File: src/rtl/wb_arb_pkg.sv
// Shared definitions for the Wishbone bus arbiter: FSM state encoding and
// the default master slot assignment (icache, dcache, LSU).
package wb_arb_pkg;

    typedef enum logic [1:0] {
        IDLE  = 2'd0,
        BUSY  = 2'd1,
        FLUSH = 2'd2
    } arb_state_e;

    localparam int MST_ICACHE = 0;
    localparam int MST_DCACHE = 1;
    localparam int MST_LSU    = 2;

endpackage

File: src/rtl/wb_bus_arbiter_rr_picker.sv
// Combinational round-robin picker: first set request scanning ptr, ptr+1, ...
// modulo N; returns the winner one-hot and as an index.
module rr_picker #(
    parameter int N = 3
) (
    input  logic [N-1:0]         req,
    input  logic [$clog2(N)-1:0] ptr,
    output logic [N-1:0]         gnt,
    output logic [$clog2(N)-1:0] idx
);

    localparam int IDX_W = $clog2(N);

    // Scan from the farthest candidate back to ptr so the closest requester wins last
    always_comb begin
        gnt = '0;
        idx = '0;
        for (int k = N - 1; k >= 0; k--) begin
            int cand;
            cand = (int'(ptr) + k) % N;
            if (req[cand]) begin
                gnt       = '0;
                gnt[cand] = 1'b1;
                idx       = IDX_W'(cand);
            end else begin
                gnt = gnt;
            end
        end
    end

endmodule

File: src/rtl/wb_bus_arbiter.sv
// Round-robin arbiter sharing one classic Wishbone slave port between N masters;
// the grant is held for the whole bus cycle. Optional watchdog: WB_ARB_TIMEOUT_EN.
module wb_bus_arbiter
    import wb_arb_pkg::*;
#(
    parameter int N_MASTERS = 3,
    parameter int ADDR_W    = 32,
    parameter int DATA_W    = 32,
    parameter int TIMEOUT   = 64
) (
    input  logic                            clk,
    input  logic                            rstn_i,
    input  logic [N_MASTERS-1:0]            m_cyc_i,
    input  logic [N_MASTERS-1:0]            m_stb_i,
    input  logic [N_MASTERS-1:0]            m_we_i,
    input  logic [N_MASTERS*(DATA_W/8)-1:0] m_sel_i,
    input  logic [N_MASTERS*ADDR_W-1:0]     m_adr_i,
    input  logic [N_MASTERS*DATA_W-1:0]     m_dat_i,
    output logic [DATA_W-1:0]               m_dat_o,
    output logic [N_MASTERS-1:0]            m_ack_o,
    output logic [N_MASTERS-1:0]            m_err_o,
    output logic                            s_cyc_o,
    output logic                            s_stb_o,
    output logic                            s_we_o,
    output logic [DATA_W/8-1:0]             s_sel_o,
    output logic [ADDR_W-1:0]               s_adr_o,
    output logic [DATA_W-1:0]               s_dat_o,
    input  logic [DATA_W-1:0]               s_dat_i,
    input  logic                            s_ack_i,
    input  logic                            s_err_i,
    output logic [N_MASTERS-1:0]            gnt_o
);

    localparam int SEL_W = DATA_W / 8;
    localparam int IDX_W = $clog2(N_MASTERS);

    if (N_MASTERS < 2 || N_MASTERS > 8 || TIMEOUT < 1) begin : g_param_check
        $error("wb_bus_arbiter: N_MASTERS must be 2..8 and TIMEOUT >= 1");
    end

    arb_state_e           state_r, state_nxt_s;
    logic [N_MASTERS-1:0] gnt_r, gnt_nxt_s, pick_gnt_s;
    logic [IDX_W-1:0]     idx_r, idx_nxt_s, pick_idx_s;
    logic [IDX_W-1:0]     rr_ptr_r, rr_ptr_nxt_s, idx_inc_s;
    logic                 busy_s, owner_cyc_s, timeout_s, cyc_en_s;

    rr_picker #(.N(N_MASTERS)) u_picker (
        .req (m_cyc_i),
        .ptr (rr_ptr_r),
        .gnt (pick_gnt_s),
        .idx (pick_idx_s)
    );

    assign busy_s      = (state_r == BUSY);
    assign owner_cyc_s = m_cyc_i[idx_r];
    assign idx_inc_s   = (idx_r == IDX_W'(N_MASTERS - 1)) ? '0 : idx_r + IDX_W'(1);
    assign cyc_en_s    = busy_s && owner_cyc_s && !timeout_s;
    assign gnt_o       = gnt_r;

`ifdef WB_ARB_TIMEOUT_EN
    localparam int TO_W = $clog2(TIMEOUT + 1);
    logic [TO_W-1:0] to_cnt_r;
    logic            stall_s;

    assign stall_s   = busy_s && owner_cyc_s && m_stb_i[idx_r] && !s_ack_i && !s_err_i;
    assign timeout_s = stall_s && (to_cnt_r == TO_W'(TIMEOUT - 1));

    // Watchdog: counts stalled strobe cycles of the owner, cleared on any response
    always_ff @(posedge clk or negedge rstn_i) begin
        if (!rstn_i) begin
            to_cnt_r <= '0;
        end else if (!busy_s || s_ack_i || s_err_i || timeout_s) begin
            to_cnt_r <= '0;
        end else if (stall_s) begin
            to_cnt_r <= to_cnt_r + TO_W'(1);
        end else begin
            to_cnt_r <= to_cnt_r;
        end
    end
`else
    assign timeout_s = 1'b0;
`endif

    // Arbitration state, current owner and round-robin pointer
    always_ff @(posedge clk or negedge rstn_i) begin
        if (!rstn_i) begin
            state_r  <= IDLE;
            gnt_r    <= '0;
            idx_r    <= '0;
            rr_ptr_r <= '0;
        end else begin
            state_r  <= state_nxt_s;
            gnt_r    <= gnt_nxt_s;
            idx_r    <= idx_nxt_s;
            rr_ptr_r <= rr_ptr_nxt_s;
        end
    end

    // Next-state: grant on any request, release once the owner drops cyc
    always_comb begin
        state_nxt_s  = state_r;
        gnt_nxt_s    = gnt_r;
        idx_nxt_s    = idx_r;
        rr_ptr_nxt_s = rr_ptr_r;
        case (state_r)
            IDLE: begin
                if (|m_cyc_i) begin
                    state_nxt_s = BUSY;
                    gnt_nxt_s   = pick_gnt_s;
                    idx_nxt_s   = pick_idx_s;
                end else begin
                    state_nxt_s = IDLE;
                end
            end
            BUSY: begin
                if (!owner_cyc_s) begin
                    state_nxt_s  = IDLE;
                    gnt_nxt_s    = '0;
                    idx_nxt_s    = '0;
                    rr_ptr_nxt_s = idx_inc_s;
                end else if (timeout_s) begin
                    state_nxt_s = FLUSH;
                end else begin
                    state_nxt_s = BUSY;
                end
            end
`ifdef WB_ARB_TIMEOUT_EN
            FLUSH: begin
                if (!owner_cyc_s) begin
                    state_nxt_s  = IDLE;
                    gnt_nxt_s    = '0;
                    idx_nxt_s    = '0;
                    rr_ptr_nxt_s = idx_inc_s;
                end else begin
                    state_nxt_s = FLUSH;
                end
            end
`endif
            default: begin
                state_nxt_s = IDLE;
                gnt_nxt_s   = '0;
                idx_nxt_s   = '0;
            end
        endcase
    end

    // Slave-side mux from the owner and response routing back to it alone
    always_comb begin
        s_cyc_o = 1'b0;
        s_stb_o = 1'b0;
        s_we_o  = 1'b0;
        s_sel_o = '0;
        s_adr_o = '0;
        s_dat_o = '0;
        m_dat_o = '0;
        m_ack_o = '0;
        m_err_o = '0;
        if (busy_s) begin
            s_cyc_o        = cyc_en_s;
            s_stb_o        = cyc_en_s && m_stb_i[idx_r];
            s_we_o         = cyc_en_s && m_we_i[idx_r];
            s_sel_o        = m_sel_i[idx_r*SEL_W +: SEL_W];
            s_adr_o        = m_adr_i[idx_r*ADDR_W +: ADDR_W];
            s_dat_o        = m_dat_i[idx_r*DATA_W +: DATA_W];
            m_dat_o        = s_dat_i;
            m_ack_o[idx_r] = s_ack_i;
            m_err_o[idx_r] = s_err_i || timeout_s;
        end else begin
            s_cyc_o = 1'b0;
        end
    end

endmodule

File: config.mk
export PLATFORM = asap7
export DESIGN_NAME = wb_bus_arbiter
export DESIGN_NICKNAME = d
export VERILOG_FILES = /design/src/rtl/wb_arb_pkg.sv /design/src/rtl/wb_bus_arbiter_rr_picker.sv /design/src/rtl/wb_bus_arbiter.sv
export SDC_FILE = /design/constraint.sdc
export NUM_CORES = 1
export LEC_CHECK = 0
export BUFFER_PORTS_ARGS = -buffer_cell BUFx2_ASAP7_75t_R
export CAP_MARGIN = 5
export CORE_MARGIN = 1.5
export CORE_UTILIZATION = 38
export CORNER = TC
export DETAILED_ROUTE_END_ITERATION = 12
export GPL_ROUTABILITY_DRIVEN = 0
export PLACE_DENSITY = 0.85
export REMOVE_ABC_BUFFERS = 1
export SYNTH_ARGS = -nofsm -noshare
export SYNTH_HDL_FRONTEND = slang
export SYNTH_HIERARCHICAL = 1
export SYNTH_MINIMUM_KEEP_SIZE = 0
export SYNTH_SLANG_ARGS = --single-unit
File: constraint.sdc
# times in ps, capacitances in fF
create_clock -name clk -period 350 [get_ports clk]
set_input_delay 70 -clock clk [delete_from_list [all_inputs] [get_ports clk]]
set_output_delay 70 -clock clk [all_outputs]
set_load 1 [all_outputs]
# [After elaboration in Yosys (flattened, before gate mapping)]
# Index checks and enable logic that the tools add are counted.
# Widths: inputs -> output; s select.
[totals] register_bits=9 elab_cells=87
[op_classes] addsub=3 div=3 magnitude_cmp=8 n_eq_ne=4 shifts=3 muxes=48 n_bitwise=3 reduce_logical=11
[op_table] cell="$shiftx 96x8->32" count=2
[op_table] cell="$ge 32x1->1 const B" count=3
[op_table] cell="$lt 32x4->1 const B" count=3
[op_table] cell="$mux 32" count=3
[op_table] cell="$mod 32x3->32 const B" count=2
[op_table] cell="$mod 3x3->32 const B" count=1
[op_table] cell="$mux 3" count=7
[op_table] cell="$mux 1" count=18
[op_table] cell="$bmux 1 s2" count=6
[op_table] cell="$mux 2" count=6
[op_table] cell="$shiftx 12x5->4" count=1
[op_table] cell="$demux 1 s2" count=4
[op_table] cell="$pmux 2 s2" count=2
[op_table] cell="$logic_and 1x1->1" count=7
[op_table] cell="$and 3x3->3" count=2
[op_table] cell="$pmux 3 s2" count=1
[op_table] cell="$mux 4" count=1
[op_table] cell="$ne 2x2->1 const B" count=2
[op_table] cell="$reduce_and 2->1" count=2
[op_table] cell="$add 2x1->3 const B" count=1
[op_table] cell="$add 2x2->3 const B" count=1
[op_table] cell="$lt 2x3->1 const B" count=1
[op_table] cell="$reduce_or 3->1" count=1
[op_table] cell="$add 2x1->2 const B" count=1
[op_table] cell="other kinds (5)" count=5

# [Depth between registers and ports, before layout]
# Gate-level depths: netlist (run 1).
[logic_depth] ltp_word=11 mapped_depth=6 depth_no_buf=5

# [Hierarchy]
# Netlist (run 1), hierarchy kept.
[by_module_without_submodules] mod="wb_bus_arbiter" n_inst=1 cells_each=401 area_each_um2=40.124 seq_area_each_um2=3.033
[by_module_without_submodules] mod="rr_picker" n_inst=1 cells_each=14 area_each_um2=1.371 seq_area_each_um2=0.000

# [Worst setup path before layout (run 1)]
# Ideal clock, no wire load.
[synth_timing] kind="reg-to-output" start="register idx_r[1]" end="output s_adr_o[26]" arrival_ps=220.2 required_time_ps=280.0 slack_ps=59.8 stages_incl_launch_ff=7 path_cell_list="DFFASRHQNx1 > BUFx6f > BUFx2 > AND2x2 > AO21x1 > AO22x1 > AND2x2"
[synth_between] elab_chain_cells=2
[synth_lines] element="from (decl)" line="wb_bus_arbiter.sv:43" rtl="logic [IDX_W-1:0] idx_r, idx_nxt_s, pick_idx_s;"
[synth_lines] element="from (signal assigned)" line="wb_bus_arbiter.sv:94" rtl="idx_r <= idx_nxt_s;"
[synth_lines] element="$shiftx 96x8->32" line="wb_bus_arbiter.sv:163" rtl="s_adr_o = m_adr_i[idx_r*ADDR_W +: ADDR_W];"
[synth_lines] element="$mux 32" line="wb_bus_arbiter.sv:158" rtl="if (busy_s) begin"
[synth_lines] element="to (decl)" line="wb_bus_arbiter.sv:26" rtl="output logic [ADDR_W-1:0] s_adr_o,"
# Every way passes these cells.

# [Final worst setup path (run 1)]
[layout_timing] start="register idx_r[1]" end="output s_dat_o[14]"
[layout_between] elab_chain_cells=2
[layout_lines] element="$shiftx 96x8->32" line="wb_bus_arbiter.sv:164" rtl="s_dat_o = m_dat_i[idx_r*DATA_W +: DATA_W];"
[layout_lines] element="$mux 32" line="wb_bus_arbiter.sv:158"
[layout_lines] element="to (decl)" line="wb_bus_arbiter.sv:27" rtl="output logic [DATA_W-1:0] s_dat_o,"
# Every way passes these cells.

==> results.yml, run 1 <==
power:
  clock_power_share_pct: 1.8
  total_leakage_power_nw: 58.97
  vdd_drop_max_mv: 6.074
  p_per_area_nw_per_um2: 14460
  p_comb_share_pct: 93.4
  total_power_w: 0.001002
  seqPwrFrac_pct: 4.9
  switchingPower_w: 0.0004120
  p_int_w: 0.0005897
  swShare_pct: 41.13
hold_path:
  hp-class: "in -> async"
route:
  via_count: 5609
  finalWirelength_mm: 2.067
  ant_nets: 0
  detail_route.wl_per_cell_um: 2.484
  m3_length_um: 835
  drt_iter0_markers: 97
  drtPass1Iterations: 4
  m2Wirelength_um: 638
  routed-wl-m4_um: 324
  viasPerCell: 6.742
  drc: 0
die:
  io_pins: 361
  coreArea_um2: 106.9
  dieWidth_um: 13.45
  dieArea_um2: 180.9
  rows: 38
  die_h_um: 13.45
  floorplan.initialDensity_pct: 38.81
run:
  drv_cap: 0
setup_path:
  startpoint: "idx_r[1]"
  critical_path_class: "reg -> out"
  end_kind: "primary output"
  required_ps: 280
  crit_end: "s_dat_o[14]"
  crit_fanout: 29
  critPathLaunchType: "register"
  cp.arrival_ps: 276
  reg2reg_depth: 5
  worstReg2RegEnd: "idx_r[1]"
  r2r_slack_ps: 91
  rr_startpoint: "idx_r[0]"
global_route:
  grt_max_degree: 78
  grt_pass1_vias: 5240
  grt_pass1_wl_mm: 2.881
  gr-total-overflow: 0
  grtUsageTotal_pct: 12.48
clock_tree:
  cts_root_buf: "BUFx2"
  cts_made_buffers: 3
  htree_num_levels: 1
  clk_pin_slew_ps: 15
  cts_buffer_depth: 2
  tritoncts: "built"
  clock_sinks: 8
  clock_latency_ps: 38
sta:
  fin_skew_ps: 2.027
  setup_violations: 0
  timing.fmax_mhz: 2886
  final_max_slew_viol_count: 0
  period_needed_ps: 346.5
  worst_slew_pin_slew_ps: 110.6
  rsz0062_at_grt: "true"
  finalHoldViolations: 0
  fin_crit_sh_pct: 98.99
  slew_headroom_pct: 65.44
cells_and_area:
  multiInputGateArea_um2: 34.39
  final_util_pct: 64.79
  diodes: 0
  final_area_um2: 69.28
  fillers: 563
  syn_to_final_growth_pct: 66.97
  drive_above_1_share_pct: 74.34
  layout.nets: 1007
  seqCellArea_um2: 3.033
yosys:
  yosys.cell_types.count: 21
  syn_area_per_cell_um2: 0.09999
  ys_warn_count: 33
  synth-seq-cells: 8
  ys_seq_area_share_pct: 7.309
  netlist_instances: 415
  netlist_area_um2: 41.50
placement:
  placed_cell_area_um2: 67.94
  io_buffers: 360
  hpwl_mm: 1.707
status:
  outcome: "completed"
synth_stat cells:
master       number  area (µm²)
AND3x1           11      0.9623
NOR3x1            1      0.1604
DFFASRHQNx1       8       3.033
NOR2x1            1     0.08748
AO22x2            1      0.1458
AO22x1           70       9.185
BUFx2            35       2.552
AND2x4            2      0.2916
AO21x1           74       6.474
TIEHIx1           1     0.04374
BUFx6f            2      0.2916
AO221x1           1      0.1458
AOI211x1          1      0.1750
AO32x1            8      0.9331
BUFx3             8      0.6998
OA21x2            3      0.3062
AND2x2          172       15.05
AOI221x1          1      0.2041
INVx1            12      0.5249
INVx3             2      0.1458
OR3x1             1     0.08748
logic make-up after synthesis:
logic type      synth area share, %
simple gates                  40.09
compound gates                42.34
other cells                  0.1054
buf+inv                       10.15
flops                         7.309
power by group through the flow:
stage / registers (W) / clock network (W) / logic, W
after floorplan: 0.0000817 / 0 / 0.000567
after global placement: 0.0000515 / 0 / 0.000897
after detailed placement: 0.0000522 / 0 / 0.000907
after CTS: 0.0000488 / 0.0000178 / 0.000916
after global routing: 0.0000495 / 0.0000189 / 0.000982
final: 0.0000489 / 0.0000176 / 0.000935
state kept, by name (all words and copies together) (netlist names):
name,flops
state_r,1
gnt_o,3
idx_r,2
rr_ptr_r,2
timing repair:
item	CTS	global route
setup buffers	1	3
endpoints found under the setup margin	71	55
pin swaps	0	5
hold buffers	0	0
gates resized for setup	1	7
gates cloned	0	3
worst max-delay path, stage by stage (launching register included):
cell         delay [ps]
DFFASRHQNx1          58
BUFx6f               27
INVx3                15
BUFx10               30
AO21x1               29
AO22x1               26
AND2x2               21
BUFx2                21
layout by cell type, fill, tap and decap left out:
master	instances
BUFx2	364
AND2x2	172
AO21x1	74
AO22x1	69
AND3x1	11
INVx1	10
AO32x1	8
DFFASRHQNx1	8
TIEHIx1	8
BUFx6f	5
BUFx3	4
INVx3	3
OA21x2	3
AND2x4	2
AO22x2	2
BUFx4f	2
BUFx12f	2
INVx2	1
AND2x6	1
OR3x1	1
AO221x1	1
NOR2x1	1
NOR3x1	1
BUFx10	1
AOI221x1	1
AOI211x1	1
routing by layer:
metal / GRT usage [%] / vias to the layer above / share of wire (%)
M7: 0 / - / 0
M6: 0 / 0 / 0
M5: 8.330 / 0 / 13
M4: 6.854 / 233 / 16
M3: 22.35 / 604 / 40
M2: 24.34 / 2648 / 31
M1: - / 2124 / -
worst min path at each step:
stage / endpoint / start / slack, ps / cells after the start
floorplan: gnt_o[0] / rstn_i / 49 / 0
global placement: gnt_o[0] / gnt_o[0] / 69 / 2
detailed placement: gnt_o[0] / rstn_i / 71 / 1
CTS: idx_r[1] / rstn_i / 28 / 1
global route: idx_r[1] / rstn_i / 26 / 1
finish: idx_r[1] / rstn_i / 28 / 1
metrics by stage:
step | setup TNS (ps) | hold slack, ps | std cells | setup slack, ps
CTS | 0 | 27.94 | 826 | 0.04249
finish | 0 | 28.08 | 832 | 3.534
global route | -23.52 | 25.51 | 832 | -3.269
detailed placement | 0 | 70.52 | 822 | 21.87
floorplan | -26995 | 48.84 | 377 | -317.7
global placement | 0 | 68.70 | 822 | 27.47
final cells by class:
class | count | share of cell area, %
tie | 8 | 0.5051
clock buffer | 3 | 0.3157
sequential | 8 | 4.377
tap | 76 | 3.199
timing repair buffer | 375 | 40.93
multi-input combinational | 348 | 49.64
inverter | 14 | 1.031
Note: power is estimated with default switching activity, not from simulation.
==> run 2, diff against run 1 <==
CORE_UTILIZATION = 34   (was 38)
PLACE_DENSITY = 0.8   (was 0.85)
clock period = 310 ps   (was 350 ps; I/O delays follow)
==> run 2 against run 1 <==
Net effect: the run now ends with negative setup slack unresolved; die area rose by 9.1%; via count fell by 0.75%; flip-flop and latch count did not move; count of clock-buffer cells in the layout did not move; sequential share of layout area fell by 0.33 points; sequential power rose by 4.7%; setup slack got worse by 35 ps; global-route usage fell by 0.89 points; critical path type unchanged; critical endpoint is now s_cyc_o; highest routed layer unchanged.
==> results.yml, run 2 (same netlist as run 1, synthesis figures left out) <==
status:
  outcome: "complete, but fails checks"
  violations: "negative setup slack"
sta:
  fin_tns_setup_ps: -2014
  setup_violations: 77
  timing.fmax_mhz: 2928
  fin_crit_sh_pct: 110.2
  worst_slew_pin_slew_ps: 109.5
  period_needed_ps: 341.6
  rsz0062_at_grt: "true"
  finalHoldViolations: 0
  fin_skew_ps: 1.375
  slew_headroom_pct: 65.78
  setup_slack_ps: -31.57
  final_max_slew_viol_count: 0
clock_tree:
  holdBufCountCts: 0
  cts_made_buffers: 3
  clock_latency_ps: 46
  tritoncts: "built"
  clk_pin_slew_ps: 13
  clock_sinks: 8
  htree_num_levels: 1
  cts_root_buf: "BUFx4"
  cts_buffer_depth: 2
global_route:
  gr-total-overflow: 0
  grtUsageTotal_pct: 11.59
  globalRoutem2Util_pct: 21.24
  grt-busiest-layer: "M2"
  grt_pass1_wl_mm: 2.909
  grt_util_m3_pct: 21.09
  use_m4_pct: 8.639
  grt_pass1_vias: 5412
  grt_max_degree: 62
route:
  via_count: 5567
  detail_route.wl_per_cell_um: 2.410
  ant_nets: 0
  viasPerCell: 6.519
  drt_iter0_markers: 60
  drtPass1Iterations: 3
  drc: 0
  finalWirelength_mm: 2.058
setup_path:
  rr_startpoint: "idx_r[1]"
  critPathLaunchType: "register"
  reg2reg_depth: 7
  r2r_slack_ps: 52
  worstReg2RegEnd: "rr_ptr_r[0]"
  critical_path_class: "reg -> out"
  end_kind: "primary output"
  crit_fanout: 6
  cp.arrival_ps: 280
  required_ps: 248
placement:
  dp_worst_setup_slack_ps: -1.650
  hpwl_mm: 1.633
  dp.cells: 831
  io_buffers: 360
  placed_cell_area_um2: 68.44
run:
  drv_cap: 0
cells_and_area:
  diodes: 0
  largest_reg_flops: 3
  layout_commonest_cell: "BUFx2"
  final_area_um2: 74.94
  layout_common_cells: "BUFx2 (294), AND2x2 (163), AO21x1 (74)"
  layout.nets: 1025
  stdcell_count: 854
  final_util_pct: 62.99
  syn_to_final_growth_pct: 80.60
  drive_above_1_share_pct: 78.68
die:
  floorplan.initialDensity_pct: 34.88
  rows: 40
  dieWidth_um: 14.05
  die_h_um: 14.05
  coreArea_um2: 119.0
  dieArea_um2: 197.3
  io_pins: 361
power:
  p_per_area_nw_per_um2: 17840
  total_leakage_power_nw: 71.69
  vdd_drop_max_mv: 9.002
hold_path:
  hp-class: "in -> async"
## run 2: cell count changes in the layout (fill, tap and decap cells not counted), sizes merged
cell / before / now
BUF: 378 / 396
## run 2: repair_timing
| item | 4_1_cts | 5_1_grt |
|---|---|---|
| setup buffers | 7 | 0 |
| gates cloned | 11 | 2 |
| pin swaps | 11 | 3 |
| endpoints found under the setup margin | 77 | 77 |
| gates resized for setup | 109 | 52 |
## run 2: report_power, final
group          total (W)  switching, W  internal, W
Combinational    0.00126      0.000487     0.000771
Sequential     0.0000512    0.00000563    0.0000456
Clock          0.0000278     0.0000105    0.0000173
## run 2: critical path, stage by stage, from the launching register on
cell and delay [ps]:
DFFASRHQNx1 60, BUFx3 29, BUFx12f 21, AND2x6 29
BUFx12f 21, AO22x2 30, AND2x2 21, BUFx3 18
## run 2: final cells by class
type	count	area (µm²)
Timing Repair Buffer	393	32.82
Tie cell	8	0.3499
Sequential cell	8	3.033
Tap cell	80	2.333
Multi-Input combinational cell	348	35.37
Clock buffer	3	0.3062
Fill cell	632	44.03
Inverter	14	0.7290
## run 2: how the worst max path moves through the flow
stage	cells past startpoint	from	to	slack (ps)
global placement	6	idx_r[1]	s_cyc_o	0.1
finish	7	idx_r[1]	s_cyc_o	-32
global route	8	idx_r[1]	s_dat_o[7]	-40
floorplan	4	idx_r[1]	s_cyc_o	-350
CTS	8	idx_r[1]	s_dat_o[20]	-30
detailed placement	6	idx_r[1]	s_cyc_o	-2
## run 2: through the flow
step	hold slack [ps]	power, W
after CTS	12.28	0.001292
final	12.21	0.001337
after global routing	11.95	0.001398
after global placement	62.23	0.001078
after floorplan	40.84	0.0007327
after detailed placement	62.18	0.001089
## run 2: metal layers
metal	wire [µm]	part of all wire [%]
M2	601	29
M3	826	40
M4	412	20
M5	219	11
M6	0	0
M7	0	0
==> run 3, diff against run 2 <==
REMOVE_ABC_BUFFERS = not set   (was 1)
==> run 3 against run 2 <==
Net effect: global-route usage grew 0.22 points; the flow still finishes with violations (negative setup slack); sequential share of layout area grew 0.11 points; setup slack lost 0.65 ps; maximum frequency shrank 0.19%.
==> results.yml, run 3 (same netlist as run 1, synthesis figures left out) <==
global_route:
  grtUsageTotal_pct: 11.81
  gr-total-overflow: 0
  grt_pass1_vias: 5526
  grt_pass1_wl_mm: 2.969
  grt_max_degree: 75
die:
  coreArea_um2: 119.0
  dieWidth_um: 14.05
  io_pins: 361
  die_h_um: 14.05
  rows: 40
  floorplan.initialDensity_pct: 34.88
  dieArea_um2: 197.3
cells_and_area:
  diodes: 0
  stdcell_count: 845
  final_area_um2: 72.91
  fillers: 647
  final_util_pct: 61.29
  drive_above_1_share_pct: 74.77
  syn_to_final_growth_pct: 75.72
  largest_reg_flops: 3
  layout_common_cells: "BUFx2 (334), AND2x2 (160), AO21x1 (74)"
  layout_commonest_cell: "BUFx2"
  layout.nets: 1016
route:
  viasPerCell: 6.673
  ant_nets: 0
  finalWirelength_mm: 2.089
  detail_route.wl_per_cell_um: 2.472
  drt_iter0_markers: 119
  via_count: 5639
  drtPass1Iterations: 4
  drc: 0
hold_path:
  hp-class: "in -> async"
sta:
  final_max_slew_viol_count: 0
  rsz0062_at_grt: "true"
  setup_slack_ps: -32.22
  worst_slew_pin_slew_ps: 83.31
  timing.fmax_mhz: 2922
  fin_skew_ps: 1.422
  setup_violations: 71
  slew_headroom_pct: 73.96
  finalHoldViolations: 0
  period_needed_ps: 342.2
  fin_crit_sh_pct: 110.4
clock_tree:
  tritoncts: "built"
  cts_buffer_depth: 2
  clock_sinks: 8
  cts_root_buf: "BUFx4"
  clock_latency_ps: 46
  htree_num_levels: 1
  cts_made_buffers: 3
  clk_pin_slew_ps: 13
placement:
  placed_cell_area_um2: 68.64
  dp.cells: 830
  io_buffers: 360
  hpwl_mm: 1.722
status:
  violations: "negative setup slack"
  outcome: "complete, but fails checks"
setup_path:
  critical_path_class: "reg -> out"
  critPathLaunchType: "register"
  required_ps: 248
  end_kind: "primary output"
  reg2reg_depth: 8
  crit_fanout: 19
  cp.arrival_ps: 280
run:
  drv_cap: 0
power:
  total_power_w: 0.001237
  total_leakage_power_nw: 66.81
  p_per_area_nw_per_um2: 16960
  vdd_drop_max_mv: 9.970
==> run 3: changes by cell type in the layout (fill, tap and decap cells not counted), moves of 2 or more <==
| cell | previous run | this run |
|---|---|---|
| AND2x2 | 163 | 160 |
| BUFx2 | 294 | 334 |
| AND2x4 | 10 | 14 |
| BUFx3 | 73 | 31 |
| BUFx6f | 13 | 8 |
| AND2x6 | 2 | 0 |
| AO22x2 | 31 | 3 |
| AO22x1 | 40 | 68 |
==> run 3: critical path, cell delays in order (launching register included) <==
cell         delay [ps]
DFFASRHQNx1          64
BUFx3                33
BUFx12f              24
AND2x2               23
AO21x1               21
AO22x1               25
AND2x2               19
BUFx2                20
==> run 3: layout make-up <==
| type | count | area [µm²] | share of cell area [%] |
|---|---|---|---|
| Timing Repair Buffer | 385 | 31.17 | 42.75 |
| Multi-Input combinational cell | 347 | 34.93 | 47.91 |
| Inverter | 14 | 0.7873 | 1.080 |
| Tap cell | 80 | 2.333 | 3.199 |
| Tie cell | 8 | 0.3499 | 0.4799 |
| Clock buffer | 3 | 0.3062 | 0.4199 |
| Sequential cell | 8 | 3.033 | 4.159 |
==> run 3: through the flow <==
stage	setup TNS (ps)	setup slack (ps)	hold slack, ps
after floorplan	0	27.75	40.84
after global placement	0	7.902	63.30
after detailed placement	0	3.822	63.03
after CTS	-1774	-30.37	13.69
after global routing	-2394	-37.91	13.84
final	-1977	-32.22	14.43
==> run 3: worst paths after layout <==
check / start / to / slack [ps]
setup / recovery: idx_r[1] / s_adr_o[28] / -32
hold / removal: rstn_i / gnt_o[0] / 14
setup reg to reg: idx_r[1] / idx_r[1] / 35
hold reg to reg: gnt_o[2] / gnt_o[2] / 68
max in group asynchronous: rstn_i / rr_ptr_r[0] / 285
min in group clk: m_cyc_i[1] / rr_ptr_r[1] / 60
==> run 3: metal layers <==
metal	routed length (µm)	part of all wire [%]	GRT usage, %
M7	0	0	0
M6	0	0	0
M5	176	8.4	5.556
M4	463	22	10.24
M3	823	39	21.24
M2	627	30	21.61
==> run 3: what timing repair did <==
item	in CTS	in global routing
hold buffers	0	0
resized for setup	46	30
setup buffers	4	1
gates cloned	4	3
pin swaps	7	5
endpoints found under the setup margin	72	72
==> run 3: where the power goes <==
group / leakage, nW / switching [W] / total [W] / internal (W)
Sequential: 1.28 / 0.00000575 / 0.0000513 / 0.0000456
Combinational: 65.2 / 0.000469 / 0.00116 / 0.000689
Clock: 0.358 / 0.00000998 / 0.0000273 / 0.0000173
Total: 66.8 / 0.000484 / 0.00124 / 0.000752
